File: src/rtl/mdu_seq.sv
// Sequential multiply/divide unit: one shift-add or restoring shift-subtract step per cycle.
// Define MDU_SIGNED_EN to honour the Signed input; without it every operation is unsigned.
module mdu_seq #(
   parameter int WIDTH = 32
) (
   input  logic             CLK,
   input  logic             Reset,
   input  logic             Start,
   input  logic [1:0]       Op,
   input  logic             Signed,
   input  logic [WIDTH-1:0] Operand1,
   input  logic [WIDTH-1:0] Operand2,
   input  logic [3:0]       WA3,
   output logic [WIDTH-1:0] Result,
   output logic             Busy,
   output logic             Done,
   output logic             DivZero,
   output logic [3:0]       MCycleWA3,
   output logic             MPushIn
);

   localparam int CW = $clog2(WIDTH + 1);
   localparam logic [WIDTH-1:0] MOST_NEG = {1'b1, {(WIDTH-1){1'b0}}};

`ifdef MDU_SIGNED_EN
   localparam bit SIGNED_EN = 1'b1;
`else
   localparam bit SIGNED_EN = 1'b0;
`endif

   typedef enum logic [1:0] {IDLE, RUN, DONE} state_t;

   state_t state, state_next;

   logic [CW-1:0]      count;
   logic [2*WIDTH-1:0] acc;
   logic [WIDTH-1:0]   opb;
   logic [1:0]         op;
   logic               neg_main;
   logic               neg_rem;
   logic               ovf;

   logic               accept;
   logic               div_zero;
   logic               sign_mode;
   logic               neg1;
   logic               neg2;
   logic               ovf_req;
   logic               last_step;
   logic [WIDTH-1:0]   mag1;
   logic [WIDTH-1:0]   mag2;
   logic [WIDTH:0]     mul_sum;
   logic [WIDTH:0]     div_shift;
   logic [WIDTH:0]     div_diff;
   logic               div_ok;
   logic [2*WIDTH-1:0] step_acc;
   logic [2*WIDTH-1:0] prod_fix;
   logic [WIDTH-1:0]   quot_fix;
   logic [WIDTH-1:0]   rem_fix;
   logic [WIDTH-1:0]   result_next;

   assign accept    = Start && (state != RUN);
   assign div_zero  = Op[1] && (Operand2 == '0);
   assign sign_mode = SIGNED_EN && Signed;
   assign neg1      = sign_mode && Operand1[WIDTH-1];
   assign neg2      = sign_mode && Operand2[WIDTH-1];
   assign mag1      = neg1 ? -Operand1 : Operand1;
   assign mag2      = neg2 ? -Operand2 : Operand2;
   assign last_step = (count == CW'(WIDTH));

`ifdef MDU_SIGNED_EN
   assign ovf_req = sign_mode && Op[1] && (Operand1 == MOST_NEG) && (Operand2 == '1);
`else
   assign ovf_req = 1'b0;
`endif

   // The accumulator holds {high, low} of the product or {remainder, quotient} of the division.
   assign mul_sum   = {1'b0, acc[2*WIDTH-1:WIDTH]} + (acc[0] ? {1'b0, opb} : '0);
   assign div_shift = {acc[2*WIDTH-1:WIDTH], acc[WIDTH-1]};
   assign div_diff  = div_shift - {1'b0, opb};
   assign div_ok    = ~div_diff[WIDTH];
   assign step_acc  = op[1] ? {(div_ok ? div_diff[WIDTH-1:0] : div_shift[WIDTH-1:0]), acc[WIDTH-2:0], div_ok}
                            : {mul_sum, acc[WIDTH-1:1]};

   assign prod_fix = neg_main ? -acc : acc;
   assign quot_fix = neg_main ? -acc[WIDTH-1:0] : acc[WIDTH-1:0];
   assign rem_fix  = neg_rem ? -acc[2*WIDTH-1:WIDTH] : acc[2*WIDTH-1:WIDTH];

   always_comb begin
      result_next = '0;
      case (op)
         2'b00:   result_next = prod_fix[WIDTH-1:0];
         2'b01:   result_next = prod_fix[2*WIDTH-1:WIDTH];
         2'b10:   result_next = ovf ? MOST_NEG : quot_fix;
         default: result_next = ovf ? '0 : rem_fix;
      endcase
   end

   always_ff @(posedge CLK or posedge Reset) begin
      if (Reset) state <= IDLE;
      else       state <= state_next;
   end

   // A zero divisor bypasses the iteration and completes straight away.
   always_comb begin
      state_next = state;
      case (state)
         IDLE, DONE: begin
            if (Start) state_next = div_zero ? DONE : RUN;
            else       state_next = IDLE;
         end
         RUN:     if (last_step) state_next = DONE;
         default: state_next = IDLE;
      endcase
   end

   always_comb begin
      Busy = 1'b0;
      Done = 1'b0;
      case (state)
         RUN:     Busy = 1'b1;
         DONE:    Done = 1'b1;
         default: ;
      endcase
   end

   always_ff @(posedge CLK or posedge Reset) begin
      if (Reset) begin
         count     <= '0;
         acc       <= '0;
         opb       <= '0;
         op        <= '0;
         neg_main  <= 1'b0;
         neg_rem   <= 1'b0;
         ovf       <= 1'b0;
         Result    <= '0;
         DivZero   <= 1'b0;
         MCycleWA3 <= '0;
      end else if (accept) begin
         count     <= '0;
         acc       <= {{WIDTH{1'b0}}, mag1};
         opb       <= mag2;
         op        <= Op;
         neg_main  <= neg1 ^ neg2;
         neg_rem   <= neg1;
         ovf       <= ovf_req;
         DivZero   <= div_zero;
         MCycleWA3 <= WA3;
         if (div_zero) Result <= Op[0] ? Operand1 : '1;
      end else if (state == RUN) begin
         if (last_step) begin
            Result <= result_next;
         end else begin
            acc   <= step_acc;
            count <= count + CW'(1);
         end
      end
   end

   always_ff @(posedge CLK or posedge Reset) begin
      if (Reset) MPushIn <= 1'b0;
      else       MPushIn <= Done;
   end

endmodule
File: config.mk
export PLATFORM = ihp-sg13g2
export DESIGN_NAME = mdu_seq
export DESIGN_NICKNAME = d
export VERILOG_FILES = /design/src/rtl/mdu_seq.sv
export SDC_FILE = /design/constraint.sdc
export NUM_CORES = 1
export LEC_CHECK = 0
export BUFFER_PORTS_ARGS = -buffer_cell sg13g2_buf_4
export CAP_MARGIN = 20
export CORE_ASPECT_RATIO = 1.2
export CORE_MARGIN = 25
export CORE_UTILIZATION = 49
export DETAILED_ROUTE_END_ITERATION = 10
export PLACE_DENSITY = 0.79
export SLEW_MARGIN = 20
export SYNTH_ARGS = -nofsm -noshare
export SYNTH_HDL_FRONTEND = slang
export SYNTH_SLANG_ARGS = --single-unit
File: constraint.sdc
create_clock -name CLK -period 4.14 [get_ports CLK]
set_clock_uncertainty 0.15 [all_clocks]
set_input_delay 0.414 -clock CLK [delete_from_list [all_inputs] [get_ports CLK]]
set_output_delay 0.414 -clock CLK [all_outputs]
set_load 0.1 [all_outputs]
==> impl_metrics.py, run 1 <==
metrics = {
    "power": {
        "powerDensity_nw_per_um2": 226,
        "pwr-share-comb": 0.274,
        "p_leak_nw": 1260,
        "share_seq_of_total_power": 0.414,
        "p_sw_frac": 0.291,
        "p_sw_mw": 1.57,
        "p_clk_frac": 0.313,
        "intPower_mw": 3.84,
        "ir_drop_v": 0.00423,
    },
    "die": {
        "initial_core_util": 0.496,
        "ios": 114,
        "num_tap_cells": 0,
        "die_w_um": 237,
        "die_y_um": 275,
        "design.core.area_um2": 41600,
        "dieArea_um2": 65300,
        "rows": 59,
    },
    "clock_tree": {
        "clk_latency_ns": 0.37,
        "cts_tree": "done",
        "clockBufferDepth": 3,
        "path_clk_slew_ns": 0.03,
        "root_buffer": "buf_8",
        "cts.sinks": 144,
        "cts_buffers": 49,
        "cts.htree.levels": 5,
    },
    "worst_setup_path": {
        "critPathRequiredTime_ns": 4.22,
        "cp-end-kind": "flip-flop",
        "slowest_stage": "a221oi_1",
        "reg2regPathDepth": 20,
        "critPathLaunchType": "flip-flop",
        "crit_family": "compound AO/OA/AOI/OAI gates",
        "cp_max_fo": 8,
        "crit_buf_inv": 3,
        "max_stage_delay_ns": 0.38,
        "arrival_ns": 3.94,
        "r2r_setup_slack_ns": 0.28,
        "timing.rr.start": "acc[32]$_DFFE_PP0P_",
        "reg2reg_to": "acc[49]$_DFFE_PP0P_",
        "path_cells": "nand2b_2 -> a221oi_1 -> o21ai_1 -> a221oi_1 -> o21ai_1 -> nand4_1 -> nand2_2 -> a22oi_1 -> a221oi_1 -> a21oi_2 -> a221oi_1 -> buf_1 -> o21ai_1 -> nand4_1 -> or4_1 -> buf_2 -> buf_8 -> nand4_1 -> xnor2_1 -> o21ai_1",
        "criticalPathCategory": "reg -> reg",
    },
    "logic_synthesis": {
        "yosysWarnings": 1,
        "synth_most_common_cell": "nand2_1",
        "netlist_area_um2": 20700,
        "synth_common_cells": "nand2_1, o21ai_1, dfrbpq_1",
        "yosysTopAreaCell": "dfrbpq_1",
        "ys_seq_area_frac": 0.342,
        "synth_seq_cells": 144,
        "synth_ff_type": "dfrbpq_1",
        "synth_top_cells_by_area": "dfrbpq_1, o21ai_1, nand2_1",
        "synth_fp_nets": 1604,
        "synth_top_area_frac": 0.342,
        "synth.avg_cell_area_um2": 13.5,
        "syn-instance-count": 1530,
        "synth.distinct_cells": 33,
    },
    "timing": {
        "period_needed_ns": 3.86,
        "period_share": 0.932,
        "slew_headroom": 0.806,
        "setup_viol": 0,
        "hold_violations": 0,
        "fanout_violations": 1,
        "worstMarginPinSlew_ns": 0.487,
        "timing.fmax_mhz": 259,
        "rsz0062_at_grt": "no",
        "final_max_slew_viol_count": 0,
        "setup_tns_ns": 0,
    },
    "route": {
        "drt_iter0_drc": 976,
        "drc": 0,
        "route.antenna.remaining_nets": 0,
        "vias": 11855,
        "avgRoutedWirePerCell_um": 29.0,
        "viasPerCell": 6.86,
        "drtPass1Iterations": 5,
        "drt-total-wl_um": 50000,
    },
    "global_routing": {
        "grt_pass1_vias": 11382,
        "grt.overflow.total": 0,
        "metal3_usage": 0.150,
        "grt_antenna_before_repair": 0,
        "grt_most_used_layer": "Metal2",
        "grt_usage": 0.101,
        "grt_max_degree": 17,
        "grt_pass1_wl_um": 77800,
        "use_metal2": 0.256,
        "metal4_usage": 0.00787,
    },
    "placement": {
        "place.port_buffers": 112,
        "hpwl_um": 39100,
        "gp_congestion": 0.518,
    },
    "finish": {
        "diodes": 0,
        "area_growth_pct": 15.6,
        "fin_nets": 1787,
        "utilization": 0.574,
        "drive_above_1_share": 0.0984,
    },
    "outcome": {
        "status": "complete, but fails checks",
        "violations": "fanout limit",
    },
    "min_path": {
        "min_path_cells": 3,
        "hold_path_end": "opb[10]$_DFFE_PP0P_",
        "hp-class": "in -> reg",
        "holdCritStartpoint": "Operand2[10]",
    },
    "job": {
        "cap_violations": 0,
    },
}
-- sequential cells by signal, summed over array words and instances (netlist names) --
signal,count
Result,32
op,2
count,6
MCycleWA3,4
MPushIn,1
state,2
opb,32
DivZero,1
acc,64
-- worst register-to-register path: stages (launching register included) --
cell,delay [ns]
dfrbpq_1,0.28
nand2b_2,0.15
a221oi_1,0.10
o21ai_1,0.19
a221oi_1,0.18
o21ai_1,0.16
nand4_1,0.30
nand2_2,0.10
a22oi_1,0.13
a221oi_1,0.38
a21oi_2,0.15
a221oi_1,0.20
buf_1,0.18
o21ai_1,0.09
nand4_1,0.10
or4_1,0.21
buf_2,0.19
buf_8,0.11
nand4_1,0.14
xnor2_1,0.14
o21ai_1,0.10
-- timing repair --
action | in CTS | in global routing
resized for setup | 0 | 0
setup buffers | 0 | 2
hold buffers | 0 | 0
endpoints found under the setup margin | 0 | 6
-- stage by stage --
step	instance area [µm²]	setup WS, ns	hold WS, ns	power [mW]	cells
6_report	23900	0.283	0.0588	5.41	1727
5_1_grt	23900	0.0164	0.0220	5.63	1727
4_1_cts	23900	0.322	0.0292	5.39	1725
3_5_place_dp	22300	0.348	0.129	3.69	1660
3_3_place_gp	22300	0.459	0.128	3.65	1660
2_1_floorplan	20700	0.912	0.135	3.33	1530
-- worst max-delay path by stage --
stage | startpoint | endpoint | slack [ns] | depth (start not counted)
after floorplan | Reset | DivZero$_DFFE_PP0P_ | 0.91 | 1
after global placement | acc[32]$_DFFE_PP0P_ | acc[47]$_DFFE_PP0P_ | 0.46 | 18
after detailed placement | acc[32]$_DFFE_PP0P_ | acc[47]$_DFFE_PP0P_ | 0.35 | 18
after CTS | acc[32]$_DFFE_PP0P_ | acc[47]$_DFFE_PP0P_ | 0.32 | 18
after global routing | acc[32]$_DFFE_PP0P_ | acc[56]$_DFFE_PP0P_ | 0.02 | 20
final | acc[32]$_DFFE_PP0P_ | acc[49]$_DFFE_PP0P_ | 0.28 | 20
-- final cells by class --
type                    instances  area (µm²)
clock buffers                  49        1500
clock inverters                16        87.1
flip-flops and latches        144        7050
multi-input cells            1176       12000
repair buffers                290        2940
fillers                      2261       17800
inverters                      52         283
-- cells by family (layout without fill, tap and decap cells) --
family                    count (synthesis)  after routing  share of synthesized area
xor gates and xnor gates                109            109                     0.0766
DFF                                     144            144                      0.342
AOI/OAI and AO/OA                       420            420                      0.202
muxes                                    70             70                     0.0615
and+or+nand+nor                         577            577                      0.242
buffers and inverters                   210            407                     0.0767
-- power groups by stage --
stage	Sequential, mW	Clock (mW)	Combinational, mW
detailed placement	2.25	0	1.45
global placement	2.24	0	1.41
global route	2.25	1.77	1.61
CTS	2.23	1.70	1.46
finish	2.24	1.69	1.48
floorplan	2.30	0	1.03
-- routing by layer --
layer   routed length [µm]  share of wire
Metal2               25100           0.50
Metal3               21000           0.42
Metal4                3890          0.078
Metal5                  72         0.0014
-- placed cells by master (no fill, tap or decap), types with 5 or more instances in the layout --
cell type	count
buf_1	174
nor4_1	14
a21oi_1	82
nor3_1	29
nor2b_1	21
a22oi_1	90
and2_1	31
or3_1	5
nand2_1	206
xor2_1	28
a21o_1	26
a221oi_1	19
buf_16	16
buf_4	112
dfrbpq_1	144
inv_1	68
nand3b_1	37
nand4_1	32
mux2_1	70
xnor2_1	81
nor2_1	108
nand2b_1	20
o21ai_1	202
and3_1	9
or2_1	15
buf_8	34
nand3_1	39
(Power assumes the default switching activity.)
==> run 2, diff against run 1 <==
- ABC_AREA: default -> 1
- PLACE_DENSITY: 0.79 -> 0.8
- REMOVE_ABC_BUFFERS: default -> 1
==> run 2 against run 1 <==
Effect of this change:
- the run still ends with fanout limit unresolved
- fmax grew 3.6%
- utilization is essentially flat
- via count shrank 9.0%
- die area shrank 4.7%
- combinational power grew to 3.4 times the previous value
- critical path depth grew 21
- sequential share of layout area grew 2.0 points
- register-to-register slack gained 0.13 ns
- global-route usage shrank 0.95 points
- area after synthesis shrank 5.9%
- sequential cell count is the same
- wire length shrank 14%
- critical path type unchanged
==> impl_metrics.py, run 2 <==
metrics = {
    "outcome": {
        "status": "complete, but fails checks",
        "violations": "fanout limit",
    },
    "clock_tree": {
        "clk_latency_ns": 0.37,
        "cts_tree": "done",
        "cts.htree.levels": 5,
        "cts.hold.buffers_added": 0,
        "root_buffer": "buf_8",
        "cts_buffers": 49,
        "path_clk_slew_ns": 0.03,
        "cts.sinks": 144,
        "clockBufferDepth": 3,
    },
    "worst_setup_path": {
        "critPathLaunchType": "flip-flop",
        "cpMostUsedCell": "nand2_2",
        "max_stage_delay_ns": 0.23,
        "cp_max_fo": 8,
        "cp-end-kind": "flip-flop",
        "slowest_stage": "dfrbpq_1",
        "arrival_ns": 3.82,
        "r2r_setup_slack_ns": 0.42,
        "crit_family": "simple AND/OR/NAND/NOR gates",
        "timing.rr.start": "acc[32]$_DFFE_PP0P_",
        "criticalPathCategory": "reg -> reg",
        "crit_buf_inv": 3,
        "crit_path_start": "acc[32]$_DFFE_PP0P_",
        "critPathRequiredTime_ns": 4.23,
    },
    "timing": {
        "setup_viol": 0,
        "rsz0062_at_grt": "no",
        "hold_violations": 0,
        "setup_slack_ns": 0.417,
        "worstMarginPinSlew_ns": 0.444,
        "slew_headroom": 0.823,
        "final_max_slew_viol_count": 0,
        "period_share": 0.899,
        "timing.fmax_mhz": 269,
        "fanout_violations": 1,
        "period_needed_ns": 3.72,
    },
    "logic_synthesis": {
        "netlist_area_um2": 19400,
        "synth_top_area_frac": 0.363,
        "ys_seq_area_frac": 0.363,
        "synth.avg_cell_area_um2": 12.9,
        "synth_top_cells_by_area": "dfrbpq_1, nand2_1, o21ai_1",
        "synth_ff_type": "dfrbpq_1",
        "synth_common_cells": "nand2_1, dfrbpq_1, inv_1",
        "synth.distinct_cells": 35,
        "yosysTopAreaCell": "dfrbpq_1",
        "yosysWarnings": 1,
        "synth_seq_cells": 144,
        "syn-instance-count": 1504,
        "synth_most_common_cell": "nand2_1",
    },
    "finish": {
        "top_register": "acc",
        "area_growth_pct": 15.0,
        "final_cells": 1716,
        "final_cell_mix": "nand2_1, dfrbpq_1, inv_1",
        "fin_nets": 1776,
        "final_common_cell": "nand2_1",
        "diodes": 0,
        "drive_above_1_share": 0.166,
        "utilization": 0.573,
        "largest_reg_flops": 64,
        "reg_top3": "acc: 64 flops, Result: 32 flops, opb: 32 flops",
    },
    "route": {
        "avgRoutedWirePerCell_um": 25.2,
        "drt-metal2-wl_um": 22800,
        "drc": 0,
        "drt_iter0_drc": 686,
        "drt-total-wl_um": 43200,
        "wl_metal3_um": 17700,
        "drtPass1Iterations": 7,
        "route.antenna.remaining_nets": 0,
        "vias": 10783,
        "wl_metal4_um": 2660,
        "viasPerCell": 6.28,
    },
    "job": {
        "cap_violations": 0,
    },
    "global_routing": {
        "grt.overflow.total": 0,
        "grt_pass1_vias": 10479,
        "grt_antenna_before_repair": 0,
        "grt_usage": 0.0913,
        "grt_pass1_wl_um": 68300,
        "grt_max_degree": 17,
    },
    "power": {
        "p_leak_nw": 1190,
        "powerDensity_nw_per_um2": 443,
        "ir_drop_v": 0.00903,
        "total_power_mw": 9.92,
    },
    "die": {
        "num_tap_cells": 0,
        "dieArea_um2": 62200,
        "initial_core_util": 0.499,
        "design.core.area_um2": 39000,
        "rows": 57,
        "ios": 114,
        "die_y_um": 268,
        "die_w_um": 232,
    },
    "min_path": {
        "hp-class": "in -> reg",
        "holdCritStartpoint": "Operand2[13]",
    },
    "placement": {
        "place.port_buffers": 112,
        "hpwl_um": 33900,
        "dp.cells": 1650,
        "dp_slack_ns": 0.427,
        "gp_congestion": 0.511,
    },
}
## run 2: cell types whose count changed after synthesis, moves of 29 or more
| cell | previous run | this run |
|---|---|---|
| nand2_1 | 206 | 328 |
| buf_1 | 137 | 46 |
| o21ai_1 | 202 | 112 |
| nand2_2 | 1 | 81 |
| inv_1 | 52 | 122 |
| nand3_1 | 39 | 105 |
| xnor2_1 | 81 | 24 |
| nand2b_1 | 20 | 75 |
| nand3b_1 | 37 | 3 |
| mux2_1 | 70 | 38 |
| nand4_1 | 32 | 1 |
| a22oi_1 | 90 | 61 |
## run 2: cell type report
cell class | count | area [µm²]
inverter | 147 | 856
clock inverter | 16 | 87.1
timing repair buffer | 232 | 2510
fill | 2148 | 16600
sequential | 144 | 7050
clock buffer | 49 | 1500
multi-input combinational | 1128 | 10400
## run 2: what timing repair did
action                                  in CTS  in global routing
endpoints found under the setup margin       0                 21
gates resized for setup                      0                  5
setup buffers                                0                  1
## run 2: cells by family after synthesis
logic type	share of synthesized area
buf+inv	0.105
simple gates	0.335
flops	0.363
mux	0.0355
compound gates	0.139
xor+xnor	0.0224
## run 2: final timing paths
check                                          to  depth (start not counted)
setup reg to reg              acc[32]$_DFFE_PP0P_                         41
max in group asynchronous  Result[20]$_DFFE_PP0P_                          6
hold reg to reg                 MPushIn$_DFF_PP0_                          1
min in group asynchronous     acc[11]$_DFFE_PP0P_                          2
hold / removal                opb[13]$_DFFE_PP0P_                          3
setup / recovery              acc[32]$_DFFE_PP0P_                         41
## run 2: per-stage QoR
stage	TNS, ns	hold slack (ns)	instance area [µm²]
finish	0	0.0601	22400
global route	0	0.0335	22400
CTS	0	0.0424	22300
detailed placement	0	0.134	20700
global placement	0	0.121	20700
floorplan	-103.53	0.115	18300
## run 2: worst reg2reg max path: cells and delay by family, from the launching register on
family / cells / stage delay (ns)
AO/OA/AOI/OAI: 3 / 0.26
buffers and inverters: 3 / 0.35
flip-flops: 1 / 0.23
AND/OR/NAND/NOR: 35 / 2.65
## run 2: power by group
| group | internal [mW] | switching (mW) |
|---|---|---|
| combinational | 1.84 | 3.12 |
| sequential | 2.82 | 0.458 |
| clock | 1.16 | 0.523 |
| total | 5.81 | 4.10 |
## run 2: metal layers
| layer | global-route usage | vias up | part of all wire |
|---|---|---|---|
| Metal4 | 0.00478 | 6 | 0.062 |
| Metal3 | 0.133 | 441 | 0.41 |
| Metal1 | - | 5434 | - |
| Metal2 | 0.239 | 4902 | 0.53 |
| Metal5 | 0 | - | 0.00030 |
==> run 3, diff against run 2 <==
- CELL_PAD_IN_SITES_DETAIL_PLACEMENT: default -> 2
- CELL_PAD_IN_SITES_GLOBAL_PLACEMENT: default -> 2
- CORE_UTILIZATION: 49 -> 38
- PLACE_DENSITY: 0.8 -> 0.94
==> run 3 against run 2 <==
Effect of this change:
- the flow finishes with violations (fanout limit, setup timing)
- first-iteration DRC count is 120% higher
- die area is 23% higher
- global-route usage increased by 2.6 points
- fmax shrank 15%
- largest cell class unchanged
==> impl_metrics.py, run 3 (synthesis gave the netlist of run 2 again) <==
metrics = {
    "outcome": {
        "status": "complete, but fails checks",
        "violations": "fanout limit, setup timing",
    },
    "worst_setup_path": {
        "reg2reg_to": "acc[31]$_DFFE_PP0P_",
        "max_stage_delay_ns": 0.28,
        "cp-end-kind": "flip-flop",
        "cpMostUsedCell": "buf_1",
        "slowest_stage": "dfrbpq_2",
        "critPathLaunchType": "flip-flop",
        "crit_cells": 48,
        "critPathRequiredTime_ns": 4.23,
        "cp_max_fo": 7,
        "crit_buf_inv": 42,
        "arrival_ns": 4.49,
        "crit_path_start": "acc[0]$_DFFE_PP0P_",
        "reg2regPathDepth": 48,
        "criticalPathCategory": "reg -> reg",
        "timing.rr.start": "acc[0]$_DFFE_PP0P_",
        "r2r_setup_slack_ns": -0.26,
        "crit_family": "buffers and inverters",
        "crit_path_end": "acc[31]$_DFFE_PP0P_",
    },
    "finish": {
        "fin_nets": 1874,
        "final_common_cell": "nand2_1",
        "final_cell_mix": "nand2_1, buf_1, dfrbpq_1",
        "largest_reg_flops": 64,
        "top_register": "acc",
        "area_growth_pct": 19.7,
        "fin_area_um2": 23300,
        "reg_top3": "acc: 64 flops, Result: 32 flops, opb: 32 flops",
        "diodes": 0,
        "drive_above_1_share": 0.175,
        "fillers": 3420,
    },
    "timing": {
        "worstMarginPinSlew_ns": 0.492,
        "setup_viol": 6,
        "setup_tns_ns": -0.411,
        "slew_headroom": 0.804,
        "period_share": 1.06,
        "fanout_violations": 1,
        "rsz0062_at_grt": "yes",
        "hold_violations": 0,
        "timing.fmax_mhz": 227,
        "final_max_slew_viol_count": 0,
        "setup_slack_ns": -0.265,
        "period_needed_ns": 4.40,
    },
    "clock_tree": {
        "cts_buffers": 49,
        "cts.hold.buffers_added": 0,
        "cts.sinks": 144,
        "cts_tree": "done",
        "clk_latency_ns": 0.40,
        "cts.htree.levels": 5,
        "clockBufferDepth": 3,
        "path_clk_slew_ns": 0.03,
        "root_buffer": "buf_8",
    },
    "placement": {
        "place.port_buffers": 112,
        "gp_congestion": 0.506,
        "place_area_um2": 20700,
        "hpwl_um": 43800,
        "dp_slack_ns": 0.187,
    },
    "global_routing": {
        "grt_usage": 0.117,
        "grt_antenna_before_repair": 0,
        "grt_pass1_vias": 12441,
        "grt_max_degree": 17,
        "grt_pass1_wl_um": 101000,
        "grt.overflow.total": 0,
    },
    "route": {
        "viasPerCell": 7.49,
        "route.antenna.remaining_nets": 0,
        "drc": 0,
        "vias": 13581,
        "drt-total-wl_um": 81400,
        "drtPass1Iterations": 5,
        "drt_iter0_drc": 1530,
        "avgRoutedWirePerCell_um": 44.9,
    },
    "die": {
        "die_y_um": 298,
        "num_tap_cells": 0,
        "design.core.area_um2": 50600,
        "rows": 65,
        "die_w_um": 256,
        "ios": 114,
        "dieArea_um2": 76400,
        "initial_core_util": 0.384,
    },
    "job": {
        "cap_violations": 0,
    },
    "min_path": {
        "hp-class": "in -> reg",
        "holdCritStartpoint": "Operand2[13]",
    },
}
==> run 3: cell count changes in the layout (fill, tap and decap cells not counted), moves of 3 or more <==
cell and delta:
nor2_2 +3, nand2_2 +14, nand2_1 -14, buf_4 +4
buf_8 +5, nor2_1 -3, dfrbpq_1 -6, buf_1 +90
dfrbpq_2 +6
==> run 3: tightest hold or removal path, delay by kind of cell <==
kind,cells,cell delay [ns]
AOI/OAI and AO/OA,1,0.04
and+or+nand+nor,1,0.04
buffers and inverters,1,0.06
==> run 3: cell type report <==
type	count	area (µm²)	share of cell area
multi-input combinational	1128	10400	0.448
clock buffer	49	1500	0.0647
inverter	147	860	0.0370
sequential	144	7070	0.304
timing repair buffer	330	3330	0.143
clock inverter	16	87.1	0.00374
==> run 3: per-stage QoR <==
| step | hold slack (ns) | std cells | util |
|---|---|---|---|
| CTS | 0.0155 | 1720 | 0.443 |
| finish | 0.0413 | 1814 | 0.460 |
| global placement | 0.121 | 1648 | 0.410 |
| global route | 0.000439 | 1814 | 0.460 |
| detailed placement | 0.140 | 1648 | 0.410 |
| floorplan | 0.115 | 1419 | - |
==> run 3: layer usage <==
| metal | wire length [µm] | vias up | share of wire | track usage |
|---|---|---|---|---|
| Metal1 | - | 5624 | - | - |
| Metal2 | 41700 | 6958 | 0.51 | 0.319 |
| Metal3 | 30100 | 981 | 0.37 | 0.156 |
| Metal4 | 9350 | 18 | 0.11 | 0.0111 |
| Metal5 | 175 | - | 0.0022 | 0 |
==> run 3: worst min path at each step <==
stage | endpoint | slack, ns | depth (start not counted)
2_1_floorplan | count[5]$_DFFE_PP0P_ | 0.11 | 1
3_3_place_gp | MPushIn$_DFF_PP0_ | 0.12 | 1
3_5_place_dp | MPushIn$_DFF_PP0_ | 0.14 | 1
4_1_cts | opb[8]$_DFFE_PP0P_ | 0.02 | 3
5_1_grt | opb[13]$_DFFE_PP0P_ | 0.0004 | 3
6_report | opb[13]$_DFFE_PP0P_ | 0.04 | 3
==> run 3: what timing repair did <==
action                     4_1_cts  5_1_grt
pin swaps                        3       18
gates resized for setup         10       39
gates cloned                     0        0
setup buffers                    7       96
setup endpoints to repair       28       33
Power of run 3 is not shown: default switching activity piles up to over one toggle a cycle in this logic, so the estimate is an artifact.
